==> config.mk <==
export PLATFORM = ihp-sg13g2
export DESIGN_NAME = fifo_xfer_arb
export DESIGN_NICKNAME = d
export VERILOG_FILES = /design/src/rtl/fifo_xfer_arb.sv
export SDC_FILE = /design/constraint.sdc
export NUM_CORES = 1
export LEC_CHECK = 0
export BUFFER_PORTS_ARGS = -buffer_cell sg13g2_buf_2
export CAP_MARGIN = 20
export CORE_AREA = 25 25 88 91
export DETAILED_ROUTE_END_ITERATION = 7
export DIE_AREA = 0 0 113 116
export PLACE_DENSITY = 0.85
export SLEW_MARGIN = 10
export SYNTH_ARGS = -nofsm -noshare
export SYNTH_HDL_FRONTEND = slang
export SYNTH_SLANG_ARGS = --single-unit
==> constraint.sdc <==
create_clock -name clk_30M -period 2.75 [get_ports clk_30M]
set_clock_uncertainty 0.2 [all_clocks]
set_input_delay 0.4125 -clock clk_30M [delete_from_list [all_inputs] [get_ports clk_30M]]
set_output_delay 0.4125 -clock clk_30M [all_outputs]
set_load 0.03 [all_outputs]
==> src/rtl/fifo_xfer_arb.sv <==
// fifo_xfer_arb
// Moves words from two first-word-fall-through source FIFOs into one sink
// FIFO. Sources are granted in bursts of up to BURST_LEN words. When both
// sources have data, the source that was not served last wins. The
// data/strobe path is combinational: a transfer pops the source and writes
// the sink in the same cycle.
//
// Optional feature: define XFER_STATS_EN to build the per-source transfer
// counters o_cnt0/o_cnt1, which wrap modulo 2^CNT_W. Without the macro they
// are tied to zero.
//
// Ports:
//   clk_30M   in   single clock, rising edge
//   nReset    in   synchronous active-low reset
//   i_en      in   arbitration enable
//   i_clr     in   synchronous soft clear, active-high, same effect as reset
//   i_rempty  in   [1:0] source empty flags, bit n = source n
//   i_rdata0  in   [DSIZE-1:0] head word of source 0
//   i_rdata1  in   [DSIZE-1:0] head word of source 1
//   o_rd      out  [1:0] pop strobes, bit n to source n
//   i_wfull   in   sink full flag
//   o_wr      out  sink write strobe
//   o_wdata   out  [DSIZE-1:0] sink write data
//   o_busy    out  high while serving a burst
//   o_grant   out  source currently (SERVE) or last (IDLE) served
//   o_cnt0    out  [CNT_W-1:0] words moved from source 0
//   o_cnt1    out  [CNT_W-1:0] words moved from source 1
module fifo_xfer_arb #(
    parameter int DSIZE     = 8,
    parameter int BURST_LEN = 4,
    parameter int CNT_W     = 16
) (
    input  logic             clk_30M,
    input  logic             nReset,
    input  logic             i_en,
    input  logic             i_clr,
    input  logic [1:0]       i_rempty,
    input  logic [DSIZE-1:0] i_rdata0,
    input  logic [DSIZE-1:0] i_rdata1,
    output logic [1:0]       o_rd,
    input  logic             i_wfull,
    output logic             o_wr,
    output logic [DSIZE-1:0] o_wdata,
    output logic             o_busy,
    output logic             o_grant,
    output logic [CNT_W-1:0] o_cnt0,
    output logic [CNT_W-1:0] o_cnt1
);

    typedef enum logic {
        IDLE  = 1'b0,
        SERVE = 1'b1
    } state_t;

    localparam logic [7:0] BCNT_LAST = 8'(BURST_LEN - 1);

    state_t     state;
    logic       sel;
    logic       last;
    logic [7:0] bcnt;

    logic       rst_now;
    logic       sel_empty;
    logic       serving;
    logic       xfer;
    logic       pick;

    // Clear and reset are equivalent and also suppress every output in the
    // cycle they are asserted, so a burst aborts without a stray strobe.
    assign rst_now   = !nReset || i_clr;
    assign sel_empty = sel ? i_rempty[1] : i_rempty[0];
    assign serving   = !rst_now && (state == SERVE);
    assign xfer      = serving && i_en && !sel_empty && !i_wfull;

    // Round-robin choice: a lone non-empty source wins outright, otherwise
    // the source not served last.
    always_comb begin
        pick = 1'b0;
        if (!i_rempty[0] && !i_rempty[1])
            pick = ~last;
        else if (i_rempty[0])
            pick = 1'b1;
        else
            pick = 1'b0;
    end

    always_ff @(posedge clk_30M) begin
        if (rst_now) begin
            state <= IDLE;
            bcnt  <= '0;
            last  <= 1'b1;
            sel   <= 1'b1;
        end else begin
            case (state)
                IDLE: begin
                    if (i_en && (i_rempty != 2'b11)) begin
                        sel   <= pick;
                        bcnt  <= '0;
                        state <= SERVE;
                    end
                end
                SERVE: begin
                    if (!i_en || sel_empty) begin
                        last  <= sel;
                        state <= IDLE;
                    end else if (!i_wfull) begin
                        if (bcnt == BCNT_LAST) begin
                            last  <= sel;
                            state <= IDLE;
                        end else begin
                            bcnt <= bcnt + 8'd1;
                        end
                    end
                end
                default: state <= IDLE;
            endcase
        end
    end

    assign o_rd    = xfer ? (sel ? 2'b10 : 2'b01) : 2'b00;
    assign o_wr    = xfer;
    assign o_wdata = serving ? (sel ? i_rdata1 : i_rdata0) : '0;
    assign o_busy  = serving;
    assign o_grant = rst_now ? 1'b1 : ((state == SERVE) ? sel : last);

`ifdef XFER_STATS_EN
    logic [CNT_W-1:0] cnt0;
    logic [CNT_W-1:0] cnt1;

    always_ff @(posedge clk_30M) begin
        if (rst_now) begin
            cnt0 <= '0;
            cnt1 <= '0;
        end else if (xfer) begin
            if (sel)
                cnt1 <= cnt1 + 1'b1;
            else
                cnt0 <= cnt0 + 1'b1;
        end
    end

    assign o_cnt0 = cnt0;
    assign o_cnt1 = cnt1;
`else
    assign o_cnt0 = '0;
    assign o_cnt1 = '0;
`endif

endmodule

==> results of run 1 <==
registers in the layout (all words and copies together), names as in the netlist:
| signal | count |
|---|---|
| bcnt | 8 |
| last | 1 |
| sel | 1 |
| state | 1 |
per-layer routing:
metal	vias to the layer above	track usage, %
Metal4	0	0
Metal5	-	0
Metal3	16	6.72
Metal2	416	13.9
Metal1	569	-
stage by stage:
step | worst slack, ns | utilization [%] | hold WS, ns | std cells
2_1_floorplan | 1.05 | - | 0.106 | 200
3_3_place_gp | 0.878 | 57.4 | 0.130 | 205
3_5_place_dp | 0.843 | 57.4 | 0.129 | 205
4_1_cts | 0.845 | 58.2 | 0.152 | 209
5_1_grt | 0.736 | 58.2 | 0.180 | 209
6_report | 0.844 | 58.2 | 0.152 | 209
synthesized netlist by cell type:
cell type | number | area share, %
nor4_2 | 1 | 1.1
nand3_1 | 7 | 3.3
o21ai_1 | 6 | 2.8
and4_1 | 1 | 0.76
nand2b_1 | 1 | 0.47
and3_1 | 2 | 1.3
nor2_1 | 11 | 4.2
buf_4 | 1 | 0.76
a21o_1 | 1 | 0.66
dfrbpq_1 | 11 | 28
nand4_1 | 2 | 1.1
tielo | 1 | 0.38
buf_2 | 1 | 0.47
nand3b_1 | 4 | 2.7
tiehi | 1 | 0.38
nor2b_2 | 1 | 0.66
buf_1 | 34 | 13
nor3_1 | 4 | 1.9
or3_1 | 2 | 1.3
and2_1 | 15 | 7.1
mux2_1 | 6 | 5.7
nor3_2 | 3 | 2.6
nand2_1 | 8 | 3.0
nor4_1 | 2 | 1.1
or4_1 | 3 | 2.3
nor2b_1 | 6 | 2.8
inv_1 | 8 | 2.3
a21oi_1 | 16 | 7.6
worst max-delay path, delay by kind of cell:
family	cells	cell delay, ns
buffers and inverters	3	0.37
AND/OR/NAND/NOR	3	0.51
power by group through the flow:
stage / logic (mW) / registers, mW / clock network [mW]
after floorplan: 0.0546 / 0.217 / 0
after global placement: 0.0611 / 0.217 / 0
after detailed placement: 0.0615 / 0.217 / 0
after CTS: 0.0616 / 0.213 / 0.0599
after global routing: 0.0713 / 0.212 / 0.0685
final: 0.0651 / 0.213 / 0.0580
worst max-delay path by stage:
stage / from / cells after the start / to / slack (ns)
after floorplan: nReset / 4 / o_wdata[0] / 1.05
after detailed placement: nReset / 6 / o_wr / 0.84
final: nReset / 6 / o_wr / 0.84
after global placement: nReset / 6 / o_wdata[2] / 0.88
after global routing: nReset / 6 / o_wdata[2] / 0.74
after CTS: nReset / 6 / o_wr / 0.84
final cells by class:
cell class	instances	share of cell area, %
multi-input combinational	102	44.8
sequential	11	23.1
timing repair buffer	41	15.5
tie	43	13.4
inverter	8	1.87
clock buffer	3	1.17
clock inverter	1	0.233
cell families after synthesis:
kind of cell	Yosys count
AO/OA/AOI/OAI	23
buffers and inverters	44
flip-flops	11
multiplexers	6
other	2
AND/OR/NAND/NOR	73
==> summary.txt, run 1 <==
Clock network
  – Worst-skew pair later-pin latency: about 0.17 ns
  – Root cell of the clock tree: buf_2
  – Hold_buf cts: 0
  – # H-tree levels: 1
  – Clock Tree Buf Depth: 2
  – Clock-pin slew on the worst setup and hold paths: about 0.07 ns
  – Resized Gates After CTS: 0
  – CTS tree: done
  – Clock sinks: 11
  – Setup Buffers After CTS: 0
  – TritonCTS buffer count: 3

Flow run
  – MaxCap Viol Count: 0

Die
  – N_taps: 0
  – Starting Density: a little under half
  – Die width: approximately 110 um
  – Die area: 0.0131 mm^2
  – Die height: roughly 120 um
  – Rows: 17
  – Core area: between 0.004 and 0.005 mm^2
  – I/O pin count: around 70

Detailed routing
  – Metal4 wire len: roughly 49 um
  – Metal3 wire len: 1.75 mm
  – Wl on Metal2: just under 3 mm
  – DRC Markers: 0
  – Initial DRC Count: 63
  – First-pass DRT Iterations: 4
  – Avg WL per Cell: 22.8 um
  – Detailed Route WL: between 4 and 5 mm
  – Post-route ant nets: 0
  – Via count: around 1,000
  – DR top layer: Metal4
  – Number of vias per cell: about 4.8

Logic synthesis
  – Post-Syn Instances: 159
  – Multiplexer share of the synthesized area: approximately 5.7%
  – Sequential share of the synthesized area: 28.2%
  – Netlist Area Pre-Place: about 0.0019 mm^2
  – Post-synthesis compound-gate area fraction: between 10% and 20%
  – XOR/XNOR Fraction of Synth Area: 0%
  – Post-Syn Area per Cell: 12.0 um^2
  – Largest family of logic cells by synthesized area: simple AND/OR/NAND/NOR gates
  – Register bit total from synthesis: 11
  – Netlist cell types: 28
  – Simple-Gate Fraction of Synth Area: 37.9%
  – Syn. warnings: 1

Critical path
  – Critical Path Sink Type: output port
  – Worst path required time: around 2.1 ns
  – Startpoint types: input port
  – Launch point of the worst reg-to-reg path: sel
  – Worst r2r path cells: 5
  – Critical-path top delay cell: nor2b_1
  – RR Endpoint: bcnt[6]
  – CP Max Fanout: 8
  – Max stage delay on crit path: roughly 0.23 ns
  – Worst R2R Setup Slack: between 1 and 1.5 ns
  – WP data arrival: roughly 1.3 ns
  – Type of the worst setup path: in -> out
  – CP dominant cell by count: buf_2
  – Worst path cell trace: buf_2 -> nor2b_1 -> nand2_1 -> buf_1 -> nor2_1 -> buf_2

STA
  – Fin crit share: around 69%
  – Fin. Hold Viols: 0
  – RSZ-0062 raised after global routing: no
  – Fmax: roughly 520 MHz
  – Slew Viols, Final: 0
  – Max-fanout violation count: 0
  – Final Setup Violations: 0
  – Relative slew margins: around 90%
  – Crit path time final: 1.91 ns
  – Least-Margin Pin Slew: around 0.24 ns
  – Setup TNS Final: 0 ns

Final layout
  – Post-Layout Inst Area: 0.00233 mm^2
  – Multi-input gate area: approximately 0.0010 mm^2
  – Fraction of layout cells with a size suffix above 1: between 20% and 30%
  – Most common cell after layout, fill and taps aside: buf_2
  – Commonest non-fill, non-tap cells in the layout: buf_2, tielo, a21oi_1
  – Antenna cells: 0
  – Sequential cell area: between 500 and 600 um^2
  – Area growth, synth to finish: 22.0%
  – Fillers: about 260
  – Nets: between 200 and 250

Worst hold path
  – Hold Crit Start: last
  – Worst hold path depth: 2
  – Worst Hold Class: reg -> reg
  – Hold endpoint: last

Power and ir drop
  – Part of the power in combinational logic: between 10% and 20%
  – Clock share of power: between 10% and 20%
  – NetSw: 0.0829 mW
  – Total chip power: about 0.34 mW
  – Sw Ratio: 24.7%
  – P per Cell Area: about 140 mW/mm^2
  – Pleak: between 100 and 150 nW
  – Cell internal pwr: roughly 0.25 mW
  – Worst VDD drop: between 0.0008 and 0.0009 V
  – Sequential Power Share: between 60 and 70%

Placement
  – HPWL Detailed: roughly 4.2 mm
  – Port bufs: 35
  – Placed inst area: between 0.002 and 0.0025 mm^2
  – Gpl congestion: ~0.54

GRT
  – Antenna violations before repair: 0
  – First-pass GRT wire length: ~6.9 mm
  – Vias in the first global route: 973
  – GR Util All Layers: 4.97%
  – Largest net degree at the start of global routing: 9
  – Grt total ovfl: 0

Outcome
  – Outcome: complete, no violations
Power figures use the tool's default switching activity.
==> run 2, diff against run 1 <==
Settings changed: CORE_AREA 25 25 88 91 to default, CORE_MARGIN from default to 25, CORE_UTILIZATION from default to 47, DIE_AREA 0 0 113 116 to default, PLACE_DENSITY 0.85 to 0.82.
Clock period 2.75 ns to 1.9 ns, I/O delays scaled along.
==> summary.txt, run 2 (synthesized netlist as in run 1, its figures left out) <==
Outcome
  – Outcome: complete, no violations (unchanged)

STA
  – Max-fanout violation count: 0 (unchanged)
  – Least-Margin Pin Slew: 0.187 ns (was 0.237 ns)
  – Setup TNS Final: 0 ns (unchanged)
  – Final Setup Violations: 0 (unchanged)
  – Fin crit share: 80.5%
  – RSZ-0062 raised after global routing: no (unchanged)
  – Fmax: about 650 MHz
  – Fin. Hold Viols: 0 (unchanged)
  – Relative slew margins: 92.6% (was 90.6%)
  – Slew Viols, Final: 0 (unchanged)
  – Worst setup margin: 0.371 ns (was 0.844 ns)
  – Crit path time final: roughly 1.5 ns

Placement
  – Port bufs: 35 (unchanged)
  – Pre-CTS setup slack: 0.374 ns (was 0.843 ns)
  – Placed inst area: 0.00231 mm^2 (was 0.00230 mm^2)
  – Gpl congestion: 0.519 (was 0.538)
  – Cells after DPL: 206 (was 205)
  – HPWL Detailed: 4.52 mm (was 4.21 mm)

Detailed routing
  – Metal3 wire len: 2.08 mm (was 1.75 mm)
  – Avg WL per Cell: 24.3 um (was 22.8 um)
  – Initial DRC Count: 86 (was 63)
  – Post-route ant nets: 0 (unchanged)
  – First-pass DRT Iterations: 4 (unchanged)
  – Via count: 1,105 (was 1,001)
  – Wl on Metal2: 2.80 mm (was 2.96 mm)
  – DRC Markers: 0 (unchanged)
  – Metal4 wire len: 220 um (was 49 um)
  – Detailed Route WL: 5.10 mm (was 4.77 mm)
  – Number of vias per cell: 5.26 (was 4.79)

Clock network
  – Clock Tree Buf Depth: 2 (unchanged)
  – Clock-pin slew on the worst setup and hold paths: 0.07 ns (about the same)
  – CTS tree: done (unchanged)
  – # H-tree levels: 1 (unchanged)
  – Root cell of the clock tree: buf_2 (unchanged)
  – Setup Buffers After CTS: 0 (unchanged)
  – TritonCTS buffer count: 3 (unchanged)
  – Resized Gates After CTS: 0 (unchanged)
  – Clock sinks: 11 (unchanged)
  – Hold_buf cts: 0 (unchanged)
  – Worst-skew pair later-pin latency: 0.17 ns (about the same)

Final layout
  – Fillers: 195 (was 255)
  – Non-filler cells in the finished layout: 210 (was 209)
  – Area growth, synth to finish: 22.5% (was 22.0%)
  – Antenna cells: 0 (unchanged)
  – Post-Layout Inst Area: 0.00234 mm^2 (was 0.00233 mm^2)
  – Fraction of layout cells with a size suffix above 1: 21.0% (was 20.6%)
  – Max reg flops: 8 (unchanged)
  – Commonest non-fill, non-tap cells in the layout: buf_2, tielo, a21oi_1 (unchanged)
  – Most common cell after layout, fill and taps aside: buf_2 (unchanged)
  – Biggest register: bcnt (unchanged)
  – Nets: 234 (was 233)

Die
  – I/O pin count: 68 (unchanged)
  – Die width: 114 um (was 113 um)
  – Core area: 0.00380 mm^2 (was 0.00401 mm^2)
  – Die area: 0.0129 mm^2 (was 0.0131 mm^2)
  – N_taps: 0 (unchanged)
  – Die height: 114 um (was 116 um)
  – Rows: 16 (was 17)
  – Starting Density: 50.3% (was 47.7%)

Power and ir drop
  – Sw Ratio: 24.9% (was 24.7%)
  – Clock share of power: 17.3% (about the same)
  – Cell internal pwr: 0.367 mW (was 0.253 mW)
  – Sequential Power Share: 63.1% (was 63.4%)
  – Part of the power in combinational logic: 19.6% (was 19.4%)
  – NetSw: 0.122 mW (was 0.0829 mW)
  – Pleak: 104 nW (was 109 nW)
  – Worst VDD drop: 0.00215 V (was 0.000815 V)
  – P per Cell Area: 208 mW/mm^2 (was 144 mW/mm^2)

Critical path
  – WP data arrival: 1.04 ns (was 1.29 ns)
  – Worst path required time: 1.41 ns (was 2.14 ns)
  – Worst R2R Setup Slack: 0.41 ns (was 1.26 ns)
  – CP Max Fanout: 6 (was 8)
  – Critical-path top delay cell: dfrbpq_1 (was nor2b_1)
  – Worst r2r path cells: 5 (unchanged)
  – Critical Path Sink Type: output port (unchanged)
  – Worst path cell trace: mux2_1 -> or3_1 -> nor3_1 -> buf_2 (was buf_2 -> nor2b_1 -> nand2_1 -> buf_1 -> nor2_1 -> buf_2)
  – Max stage delay on crit path: 0.25 ns (was 0.23 ns)
  – Type of the worst setup path: reg -> out (was in -> out)
  – Startpoint types: flop (was input port)
  – RR Endpoint: bcnt[6] (unchanged)
  – Launch point of the worst reg-to-reg path: sel (unchanged)

Worst hold path
  – Worst Hold Class: in -> reg (was reg -> reg)
  – Worst hold path depth: 3 (was 2)
  – Hold Crit Start: nReset (was last)
  – Hold endpoint: state (was last)

GRT
  – Largest net degree at the start of global routing: 9 (unchanged)
  – First-pass GRT wire length: 7.47 mm (was 6.94 mm)
  – GR Util All Layers: 5.43% (was 4.97%)
  – Grt total ovfl: 0 (unchanged)
  – Vias in the first global route: 1,103 (was 973)
  – Metal4 Use GR: 0% (unchanged)
  – Metal3 usage: 8.07% (was 6.72%)
  – GR Util Metal2: 14.4% (was 13.9%)
  – Antenna violations before repair: 0 (unchanged)
  – GRT busiest layer: Metal2 (unchanged)

Flow run
  – MaxCap Viol Count: 0 (unchanged)
## run 2: how the worst max path moves through the flow
| stage | startpoint | cells past startpoint | end | slack [ns] |
|---|---|---|---|---|
| 2_1_floorplan | nReset | 4 | o_wdata[0] | 0.46 |
| 3_3_place_gp | i_rempty[0] | 6 | bcnt[6] | 0.40 |
| 3_5_place_dp | i_rempty[1] | 6 | bcnt[6] | 0.37 |
| 4_1_cts | sel | 4 | o_rd[1] | 0.36 |
| 5_1_grt | sel | 4 | o_rd[1] | 0.28 |
| 6_report | sel | 4 | o_rd[1] | 0.37 |
## run 2: through the flow
step / power [mW] / hold slack [ns] / utilization, %
after global routing: 0.507 / 0.118 / 61.6
after detailed placement: 0.405 / 0.151 / 60.7
after floorplan: 0.393 / 0.106 / -
after global placement: 0.402 / 0.138 / 60.7
final: 0.488 / 0.114 / 61.6
after CTS: 0.484 / 0.114 / 61.6
## run 2: cell type report
| type | instances | area (um^2) | share of cell area [%] |
|---|---|---|---|
| sequential | 11 | 539 | 23.0 |
| timing repair buffer | 42 | 370 | 15.8 |
| inverter | 8 | 43.5 | 1.86 |
| multi-input combinational | 102 | 1050 | 44.6 |
| clock buffer | 3 | 27.2 | 1.16 |
| tie | 43 | 312 | 13.3 |
| clock inverter | 1 | 5.44 | 0.232 |
## run 2: worst max-delay path: cells and delay by family (launching register included)
family | cells | cell delay [ns]
multiplexers | 1 | 0.22
flip-flops | 1 | 0.25
buffers and inverters | 1 | 0.14
AND/OR/NAND/NOR | 2 | 0.27
## run 2: routing by layer
layer	vias to the layer above	share of wire, %
Metal5	-	0
Metal3	32	41
Metal1	570	-
Metal4	0	4.3
Metal2	503	55
## run 2: power by group through the flow
stage	logic, mW	registers (mW)	clock network, mW
finish	0.0957	0.308	0.0844
global route	0.105	0.308	0.0943
CTS	0.0904	0.308	0.0853
detailed placement	0.0903	0.314	0
global placement	0.0878	0.314	0
floorplan	0.0791	0.314	0
